$ cat config.mk
export PLATFORM = asap7
export DESIGN_NAME = booth_mul_arbiter
export DESIGN_NICKNAME = d
export VERILOG_FILES = /design/src/rtl/booth_mul_arbiter.sv
export SDC_FILE = /design/constraint.sdc
export NUM_CORES = 1
export LEC_CHECK = 0
export ABC_AREA = 1
export BUFFER_PORTS_ARGS = -buffer_cell BUFx3_ASAP7_75t_R
export CORE_ASPECT_RATIO = 0.8
export CORE_UTILIZATION = 48
export CORNER = BC
export CTS_CLUSTER_SIZE = 12
export DETAILED_ROUTE_END_ITERATION = 8
export PLACE_DENSITY = 0.78
export SLEW_MARGIN = 10
export SYNTH_ARGS = -nofsm -noshare
export SYNTH_HDL_FRONTEND = slang
export SYNTH_SLANG_ARGS = --single-unit
$ cat constraint.sdc
# times in ps, capacitances in fF
create_clock -name clock -period 160 [get_ports clock]
set_input_delay 32 -clock clock [delete_from_list [all_inputs] [get_ports clock]]
set_output_delay 32 -clock clock [all_outputs]
set_load 5 [all_outputs]
$ cat src/rtl/booth_mul_arbiter.sv
// rtl/booth_mul_arbiter.sv - shares one sequential Booth multiplier among NREQ requesters.
// Define BOOTH_ARB_RR_EN for round-robin arbitration; otherwise fixed lowest-index priority.
module booth_mul_arbiter #(
    parameter int WIDTH       = 4,
    parameter int NREQ        = 3,
    parameter int MUL_LATENCY = 10
) (
    input  logic                      clock,
    input  logic                      reset_n,
    input  logic [NREQ-1:0]           req_valid,
    output logic [NREQ-1:0]           req_ready,
    input  logic [NREQ*WIDTH-1:0]     req_mpd,
    input  logic [NREQ*WIDTH-1:0]     req_mpr,
    output logic                      rsp_valid,
    input  logic                      rsp_ready,
    output logic [$clog2(NREQ)-1:0]   rsp_id,
    output logic [2*WIDTH-1:0]        rsp_res,
    output logic                      mul_enable,
    output logic [WIDTH-1:0]          mul_mpd,
    output logic [WIDTH-1:0]          mul_mpr,
    input  logic [2*WIDTH-1:0]        mul_res,
    output logic                      busy
);
    localparam int IDW = $clog2(NREQ);
    localparam int CW  = $clog2(MUL_LATENCY + 1);

    typedef enum logic [1:0] {IDLE, LOAD, WAIT, RESP} state_t;

    state_t         state;
    logic [IDW-1:0] gnt_q;
    logic [IDW-1:0] grant;
    logic [CW-1:0]  cnt;

`ifdef BOOTH_ARB_RR_EN
    logic [IDW-1:0] ptr;

    // Walk downwards so the requester closest to the pointer is written last and wins.
    always_comb begin
        int idx;
        grant = '0;
        idx   = 0;
        for (int k = NREQ - 1; k >= 0; k--) begin
            idx = int'(ptr) + k;
            if (idx >= NREQ) idx = idx - NREQ;
            if (req_valid[idx]) grant = IDW'(idx);
        end
    end
`else
    always_comb begin
        grant = '0;
        for (int k = NREQ - 1; k >= 0; k--) begin
            if (req_valid[k]) grant = IDW'(k);
        end
    end
`endif

    // Gated by reset_n so no accept is ever shown while reset is asserted.
    assign req_ready = (reset_n && state == IDLE && |req_valid) ? (NREQ'(1) << grant) : '0;

    always_ff @(posedge clock or negedge reset_n) begin
        if (!reset_n) begin
            state      <= IDLE;
            gnt_q      <= '0;
            cnt        <= '0;
            rsp_valid  <= 1'b0;
            rsp_id     <= '0;
            rsp_res    <= '0;
            mul_enable <= 1'b0;
            mul_mpd    <= '0;
            mul_mpr    <= '0;
            busy       <= 1'b0;
`ifdef BOOTH_ARB_RR_EN
            ptr        <= '0;
`endif
        end else begin
            case (state)
                IDLE: begin
                    if (|req_valid) begin
                        gnt_q      <= grant;
                        mul_mpd    <= req_mpd[int'(grant)*WIDTH +: WIDTH];
                        mul_mpr    <= req_mpr[int'(grant)*WIDTH +: WIDTH];
                        mul_enable <= 1'b1;
                        busy       <= 1'b1;
                        state      <= LOAD;
                    end
                end
                LOAD: begin
                    mul_enable <= 1'b0;
                    cnt        <= CW'(MUL_LATENCY - 1);
                    state      <= WAIT;
                end
                WAIT: begin
                    if (cnt == '0) begin
                        rsp_res   <= mul_res;
                        rsp_id    <= gnt_q;
                        rsp_valid <= 1'b1;
                        state     <= RESP;
                    end else begin
                        cnt <= cnt - 1'b1;
                    end
                end
                RESP: begin
                    if (rsp_ready) begin
                        rsp_valid <= 1'b0;
                        busy      <= 1'b0;
                        state     <= IDLE;
`ifdef BOOTH_ARB_RR_EN
                        ptr <= (gnt_q == IDW'(NREQ - 1)) ? '0 : gnt_q + 1'b1;
`endif
                    end
                end
                default: state <= IDLE;
            endcase
        end
    end
endmodule

==> qor.yml, run 1 <==
outcome: "finished with violations"
violations: "setup timing"
cts_tree: "built"
worstPathMaxFanout: 5
p_sw_w: 0.000859
power_density_mw_per_mm2: 49200
worst_clock_skew_ps: 3.25
place_hpwl_um: 428
synth.most_common_cell: "INVx1"
cts.sinks: 29
fillers: 313
design_area_um2: 39.1
fin_crit_sh_pct: 108
peakVddDrop_v: 0.0113
synth_common_cells: "INVx1, DFFASRHQNx1, NOR2x1"
gp_congestion: 0.537
hp-class: "input pin to register"
drtIter0Drc: 13
n_antenna_cell: 0
grtUsageTotal_pct: 7.55
seq_area_frac_synth_pct: 39.4
ctsHtreeMaxLevel: 2
period_needed_ps: 173
syn_area_per_cell_um2: 0.128
yosysWarningCount: 1
worst_slew_pin_slew_ps: 72.5
fmaxAchievable_ghz: 5.79
clockRootBuffer: "BUFx2"
power.share.sequential_pct: 27.9
dieWidth_um: 10.5
die_y_um: 8.82
synth_area_leader_cell: "DFFASRHQNx1"
coreArea_um2: 54.9
grt_pass1_vias: 2023
final.setup.worst_slack_ps: -12.6
gr-total-overflow: 0
p_comb_share_pct: 62.9
cp-start-kind: "register"
hold_viol_final: 0
wl_per_cell_um: 1.43
synth.top_cells.by_area: "DFFASRHQNx1, AOI21x1, OAI21x1, INVx1, NOR2x1"
drt-vias-per-instance: 5.43
synth.distinct_cells: 23
crit_chain: "AND2x4 > AND3x4 > BUFx6f"
grt_use_m3_pct: 13.3
clk_pin_slew_ps: 21
ios: 62
finalSetupViolations: 9
core.rowCount: 24
portBuffers: 61
grt_busiest_layer: "M2"
required_ps: 128
route.detailed.drc: 0
grt_max_degree: 23
drive_gt1_share_pct: 39.0
ant_nets: 0
cp_num_buf_inv: 1
area_growth_syn_to_layout_pct: 40.3
synth-seq-cells: 29
first_pass_iters: 3
ys.flop_type: "DFFASRHQNx1"
place_inst: 365
slew_headroom_pct: 77.3
end_kind: "output pin"
clockBufferDepth: 2
critPathSlowestCell: "DFFASRHQNx1"
clk_latency_ps: 37
initial_core_util_pct: 50.8
leakage_nw: 20.5
swShare_pct: 44.6
internal_power_w: 0.00107
synth_top_area_share_pct: 39.4
grt_use_m4_pct: 3.10
critical_path.top_delay_family: "flip-flops"
pwr-share-clk_pct: 9.2
async_flop_share_pct: 100
post_dp_cell_area_um2: 36.6
critPathArrivalTime_ps: 141
layout.nets: 373
dieArea_um2: 92.8
grt_pass1_wl_um: 884
crit_path_max_incr_delay_ps: 48
crit_type: "register to output pin"
fin_cells: 384
syn_inst: 218
vias: 2086
use_m2_pct: 16.1
drt-total-wl_um: 548
rsz0062_at_grt: "yes"
cts_buffers: 5
drv_slew: 0
max-cap-violations: 0
syn-cell-area_um2: 27.9
==> worst min-delay path, stage by stage <==
cell     delay [ps]
BUFx3            10
INVx1             6
OAI21x1           6
==> layer usage <==
metal / vias to the layer above / wire length [um]
M4: 47 / 52
M3: 102 / 251
M5: 0 / 47
M1: 848 / -
M7: - / 0
M2: 1089 / 196
M6: 0 / 0
==> repair_timing <==
item	in CTS	in global routing
resized for setup	11	9
pin swaps	6	7
hold buffers	1	0
setup endpoints to repair	3	16
gates cloned	0	1
hold endpoints to repair	7	0
setup buffers	6	4
==> final timing paths <==
path,startpoint,endpoint,slack (ps),cells past startpoint
worst max-delay path,state[0],req_ready[1],-13,3
worst min-delay path,mul_res[3],rsp_res[3],3,3
worst max register to register,state[0],mul_mpd[0],-6,7
worst min register to register,rsp_valid,rsp_valid,39,1
max in group asynchronous,reset_n,mul_mpr[1],131,2
min in group asynchronous,reset_n,state[0],6,2
==> layout by cell type (no fill, tap or decap), drive strengths merged <==
| cell | Yosys | final |
|---|---|---|
| INV | 65 | 66 |
| NAND3 | 1 | 1 |
| OAI21 | 26 | 26 |
| AOI21 | 26 | 26 |
| XOR2 | 1 | 1 |
| AND2 | 1 | 1 |
| BUF | 6 | 95 |
| OA21 | 1 | 1 |
| XNOR2 | 1 | 1 |
| TIEHI | 1 | 29 |
| AO31 | 1 | 1 |
| NOR2 | 30 | 30 |
| AND3 | 4 | 4 |
| AO21 | 1 | 1 |
| NAND2 | 23 | 23 |
| DFFASRHQN | 29 | 29 |
| OR3 | 1 | 1 |
==> cells by family after synthesis <==
family	Yosys count	share of synthesized area, %
and+or+nand+nor	60	22.2
other	1	0.157
buffers and inverters	71	13.8
AOI/OAI and AO/OA	55	23.3
DFF	29	39.4
xor gates and xnor gates	2	1.15
==> stage by stage <==
stage               utilization, %  hold WS, ps  power, W  worst slack (ps)  setup TNS, ps
floorplan                        -         15.1   0.00137              1.06              0
global placement              66.6         36.3   0.00165              9.76              0
detailed placement            66.6         36.3   0.00166              6.77              0
CTS                           69.9         1.79   0.00189             -12.1          -55.3
global route                  71.2        0.707   0.00199             -17.7          -97.6
finish                        71.2         2.66   0.00192             -12.6          -56.5
==> sequential cells by signal, indices dropped and copies added, names as in the netlist <==
signal and count:
cnt 4, mul_mpr 4, rsp_id 2, state 2, gnt_q 2, mul_enable 1
rsp_res 8, busy 1, rsp_valid 1, mul_mpd 4
==> cell type report <==
class | count | area, um^2 | share of cell area [%]
inverter | 65 | 2.97 | 7.60
clock buffer | 7 | 0.612 | 1.56
clock inverter | 1 | 0.0729 | 0.186
tie | 29 | 1.27 | 3.24
timing repair buffer | 88 | 8.05 | 20.6
multi-input combinational | 117 | 13.8 | 35.2
tap | 48 | 1.40 | 3.58
sequential | 29 | 11.0 | 28.1
==> power by group through the flow <==
| stage | Clock [W] | Combinational [W] | Sequential [W] |
|---|---|---|---|
| after global routing | 0.000188 | 0.00126 | 0.000543 |
| after floorplan | 0 | 0.000817 | 0.000557 |
| final | 0.000177 | 0.00121 | 0.000536 |
| after detailed placement | 0 | 0.00111 | 0.000552 |
| after global placement | 0 | 0.00110 | 0.000550 |
| after CTS | 0.000179 | 0.00118 | 0.000537 |
(Power assumes the default switching activity.)
==> run 2, diff against run 1 <==
ABC_AREA = default   (was 1)
CELL_PAD_IN_SITES_DETAIL_PLACEMENT = 0   (was default)
CELL_PAD_IN_SITES_GLOBAL_PLACEMENT = 1   (was default)
CORE_UTILIZATION = 35   (was 48)
PLACE_DENSITY = default   (was 0.78)
PLACE_DENSITY_LB_ADDON = 0.1   (was default)
==> run 2 against run 1 <==
The run still ends with setup timing unresolved. Via count is 8.6% lower. Fmax is 1.6% lower. Synthesized area is 20% lower. Sequential share of layout area is 5.4 points higher. Cell count is 16% lower. First-iteration DRC count grew to 2.8 times the previous value. Final area is 16% lower. Critical endpoint unchanged. Non-clock buffer count is 7 lower. Clock skew is 0.75 ps lower.
==> qor.yml, run 2 <==
rr_endpoint: "cnt[2]"
dieArea_um2: 99.5
layout.nets: 308
outcome: "finished with violations"
hp-class: "input pin to register"
min_from: "mul_res[3]"
core.rowCount: 26
r2r_slack_ps: 3
fin_cells: 323
synth_comb_area_leader: "compound AO/OA/AOI/OAI gates"
r2r_cells: 5
dieWidth_um: 10.9
power_density_mw_per_mm2: 57900
drive_gt1_share_pct: 43.5
multi_input_area_um2: 9.37
synth.top_cells.by_area: "DFFASRHQNx1, INVx1, AO21x1, NAND2x1, OA21x2"
route.detailed.drc: 0
vias: 1906
initial_core_util_pct: 35.7
critPathArrivalTime_ps: 143
hold_viol_final: 0
grt_max_degree: 30
grt_pass1_wl_um: 806
place_inst: 308
synth_common_cells: "INVx1, DFFASRHQNx1, AO21x1, NAND2x1, OA21x2"
die_y_um: 9.13
synth_xor_area_share_pct: 0
clockBufferDepth: 2
ys.flop_type: "DFFASRHQNx1"
fmaxAchievable_ghz: 5.70
peakVddDrop_v: 0.0120
holdPathStages: 2
regArea_um2: 11.0
required_ps: 128
ctsHtreeMaxLevel: 2
hold_buffers: 0
finalSetupViolations: 3
drv_slew: 0
yosys.area_share.adder_pct: 0.591
clockRootBuffer: "BUFx2"
min_to: "rsp_res[3]"
clk_latency_ps: 36
yosysWarningCount: 1
m2_length_um: 223
rsz0062_at_grt: "yes"
synth_top_area_share_pct: 49.5
r2r_start: "state[0]"
regMostFlops: "rsp_res"
crit_type: "register to output pin"
worst_hold_slack_ps: 5.72
cts_tree: "built"
period_needed_ps: 175
critPathSlowestCell: "DFFASRHQNx1"
post_dp_cell_area_um2: 30.8
worstPathMaxFanout: 6
crit_path_max_incr_delay_ps: 46
leakage_nw: 16.9
syn-cell-area_um2: 22.2
portBuffers: 61
route.m4.wl_um: 41
ios: 62
grt_pass1_vias: 1848
violations: "setup timing"
syn_area_per_cell_um2: 0.139
first_pass_iters: 2
synth-seq-cells: 29
final.setup.worst_slack_ps: -15.4
gr-total-overflow: 0
worst_clock_skew_ps: 2.50
drt-vias-per-instance: 5.90
async_flop_share_pct: 100
mostFrequentLayoutCell: "BUFx3"
clk_pin_slew_ps: 22
crit_top_cell: "BUFx3"
drtIter0Drc: 36
total_power_w: 0.00190
ant_nets: 0
worst_slew_pin_slew_ps: 65.9
cp-start-kind: "register"
syn_inst: 160
cts.sinks: 29
grtUsageTotal_pct: 6.22
fin_crit_sh_pct: 110
synth_compound_area_share_pct: 23.8
max-cap-violations: 0
place_hpwl_um: 373
crit_chain: "BUFx3 > AND4x1 > BUFx3"
synth.distinct_cells: 24
coreArea_um2: 62.2
slew_headroom_pct: 79.4
synthSimpleGateAreaFrac_pct: 15.6
synth.most_common_cell: "INVx1"
drt-total-wl_um: 519
n_antenna_cell: 0
largest_reg_flops: 8
fillers: 370
wl_per_cell_um: 1.61
gp_congestion: 0.536
design_area_um2: 32.8
seq_area_frac_synth_pct: 49.5
critPathLaunch: "state[1]"
layout_common_cells: "BUFx3, INVx1, DFFASRHQNx1, TIEHIx1, NAND2x1"
area_growth_syn_to_layout_pct: 47.6
synth_area_leader_cell: "DFFASRHQNx1"
cts_buffers: 5
wl_m3_um: 219
end_kind: "output pin"
[run 2: changes by cell type after synthesis, sizes merged, moves of 4 or more]
cell,delta
NAND2,-9
OAI21,-20
AO21,+20
AO32,+10
INV,-32
AND4,+4
NOR2,-20
AOI21,-26
OA21,+11
[run 2: what timing repair did]
item | CTS | global route
hold endpoints to repair | 0 | 0
setup endpoints to repair | 3 | 21
pin swaps | 8 | 2
gates resized for setup | 3 | 6
setup buffers | 3 | 1
gates cloned | 0 | 3
[run 2: through the flow]
| step | setup WS (ps) | utilization [%] | setup TNS, ps |
|---|---|---|---|
| after floorplan | 3.59 | - | 0 |
| after global placement | 8.36 | 49.5 | 0 |
| after detailed placement | 8.53 | 49.5 | 0 |
| after CTS | -15.7 | 51.9 | -48.7 |
| after global routing | -20.3 | 52.8 | -58.3 |
| final | -15.4 | 52.8 | -44.5 |
[run 2: how the worst max path moves through the flow]
stage	endpoint	slack [ps]
floorplan	rsp_id[0]	4
global placement	mul_mpr[1]	8
detailed placement	mul_mpr[1]	9
CTS	req_ready[1]	-16
global route	req_ready[1]	-20
finish	req_ready[1]	-15
[run 2: kinds of logic (layout without fill, tap and decap cells)]
group                      after synthesis  in the layout
AOI/OAI and AO/OA                       51             51
other                                    1             29
adders and majority gates                1              1
and+or+nand+nor                         37             39
DFF                                     29             29
buffers and inverters                   41            122
[run 2: layout make-up]
type                       count  share of cell area [%]
sequential                    29                    33.5
multi-input combinational     91                    28.6
timing repair buffer          81                    22.1
tap                           52                    4.62
inverter                      33                    4.40
tie                           29                    3.87
clock buffer                   8                    2.89
[run 2: where the power goes]
group / total (W) / internal [W] / switching (W) / leakage (nW)
clock: 0.000234 / 0.000140 / 0.0000948 / 0.750
combinational: 0.00109 / 0.000545 / 0.000545 / 12.8
sequential: 0.000576 / 0.000477 / 0.0000984 / 3.41
[run 2: worst max-delay path, delay by kind of cell, from the launching register on]
family,cells,cell delay [ps]
DFF,1,46
buffers and inverters,2,37
and+or+nand+nor,1,23
[run 2: layer usage]
layer	share of wire, %	up-vias	track usage (%)
M7	0	-	0
M6	0	0	0
M5	6.6	0	3.08
M4	7.9	48	2.63
M3	42	116	10.5
M2	43	1018	14.6
M1	-	724	-
==> run 3, diff against run 2 <==
CORE_UTILIZATION = 39   (was 35)
clock period = 200 ps   (was 160 ps; I/O delays follow)
==> run 3 against run 2 <==
The run now ends clean. Sequential share of layout area rose by 2.5 points. Final area fell by 6.8%. Non-clock buffer count fell by 14. Routed wire length fell by 8.3%. Worst hold slack improved by 6.1 ps. Critical path depth fell by 1. Count of clock-buffer cells in the layout fell by 2. Clock power fell by 33%. Clock skew rose by 0.52 ps. Combinational power fell by 30%. Setup slack improved by 24 ps.
==> qor.yml, run 3 (synthesized netlist as in run 2, its figures left out) <==
outcome: "complete, no violations"
cts_tree: "built"
rsz0062_at_grt: "no"
worstPathMaxFanout: 8
leakage_nw: 14.9
crit_chain: "AND5x1 > BUFx3"
setup_tns_ps: 0
cts.sinks: 29
drtIter0Drc: 67
cp-start-kind: "register"
end_kind: "output pin"
crit_path_max_incr_delay_ps: 62
period_needed_ps: 192
post_cts.repair.setup_buffers: 0
slew_headroom_pct: 83.6
cp_num_buf_inv: 1
area_growth_syn_to_layout_pct: 37.5
max-cap-violations: 0
ant_nets: 0
power_density_mw_per_mm2: 45600
grt_pass1_vias: 1741
die_y_um: 8.75
grt_max_degree: 22
core.rowCount: 24
cts_resized: 0
crit_type: "register to output pin"
critical_path.top_delay_family: "flip-flops"
largest_reg_flops: 8
layout.nets: 292
drt-total-wl_um: 476
clockBufferDepth: 2
mostFrequentLayoutCell: "BUFx3"
hp-class: "input pin to asynchronous set/reset pin"
dieWidth_um: 10.4
vias: 1726
total_power_w: 0.00139
gr-total-overflow: 0
clk_pin_slew_ps: 22
coreArea_um2: 54.2
pre_cts_slack_ps: 28.5
drive_gt1_share_pct: 38.8
layout_common_cells: "BUFx3, INVx1, DFFASRHQNx1, TIEHIx1"
critPathArrivalTime_ps: 152
wl_per_cell_um: 1.57
fmaxAchievable_ghz: 5.21
dieArea_um2: 91.4
critPathLaunch: "state[0]"
critPathSlowestCell: "DFFASRHQNx1"
required_ps: 160
ctsHtreeMaxLevel: 2
grt_pass1_wl_um: 781
clockRootBuffer: "BUFx2"
portBuffers: 61
finalSetupViolations: 0
cts_buffers: 5
hold_buffers: 0
gp_congestion: 0.507
initial_core_util_pct: 41.0
final.setup.worst_slack_ps: 8.21
clk_latency_ps: 37
drt-vias-per-instance: 5.70
grtUsageTotal_pct: 6.72
fin_crit_sh_pct: 95.9
hold_viol_final: 0
ios: 62
place_hpwl_um: 361
fillers: 338
n_antenna_cell: 0
worst_slew_pin_slew_ps: 52.6
worst_clock_skew_ps: 3.02
peakVddDrop_v: 0.00703
r2r_start: "state[0]"
route.detailed.drc: 0
regMostFlops: "rsp_res"
first_pass_iters: 2
drv_slew: 0
==> run 3: changes by cell type in the layout (fill, tap and decap cells not counted), moves of 2 or more <==
cell    delta
BUFx6f     -3
BUFx3     -12
INVx3      +2
BUFx8      -2
==> run 3: path summary, 6_finish.rpt <==
| check | cells past startpoint | endpoint | slack (ps) |
|---|---|---|---|
| max | 2 | req_ready[2] | 8 |
| min | 2 | mul_mpd[0] | 12 |
| max reg2reg | 5 | mul_mpd[3] | 26 |
| min reg2reg | 1 | busy | 39 |
| max in group asynchronous | 3 | mul_mpr[0] | 140 |
| min in group clock | 2 | rsp_res[2] | 12 |
==> run 3: area by class of cell <==
type                            instances  area, um^2  area share (%)
Tap cell                               48        1.40            4.58
Tie cell                               29        1.27            4.15
Timing Repair Buffer                   67        5.85            19.1
Clock inverter                          2       0.146           0.477
Sequential cell                        29        11.0            36.0
Inverter                               33        1.44            4.72
Clock buffer                            6       0.598            1.96
Multi-Input combinational cell         89        8.86            29.0
==> run 3: metal layers <==
metal  global-route usage [%]  wire [um]  vias up
M1                          -          -      688
M2                       15.4        202      900
M3                       10.2        184      102
M4                       4.05         55       36
M5                       3.96         34        0
M6                          0          0        0
M7                          0          0        -
==> run 3: through the flow <==
stage	instance area, um^2	utilization (%)	std cells	hold WS (ps)
3_5_place_dp	29.7	54.8	294	39.3
6_report	30.6	56.3	303	11.8
4_1_cts	30.5	56.2	302	0.234
5_1_grt	30.6	56.3	303	9.07
3_3_place_gp	29.7	54.8	294	39.0
2_1_floorplan	23.4	-	188	23.1
==> run 3: power by group <==
part / internal, W / switching [W] / leakage (nW)
logic: 0.000368 / 0.000391 / 10.9
clock network: 0.0000725 / 0.0000836 / 0.544
registers: 0.000382 / 0.0000962 / 3.41
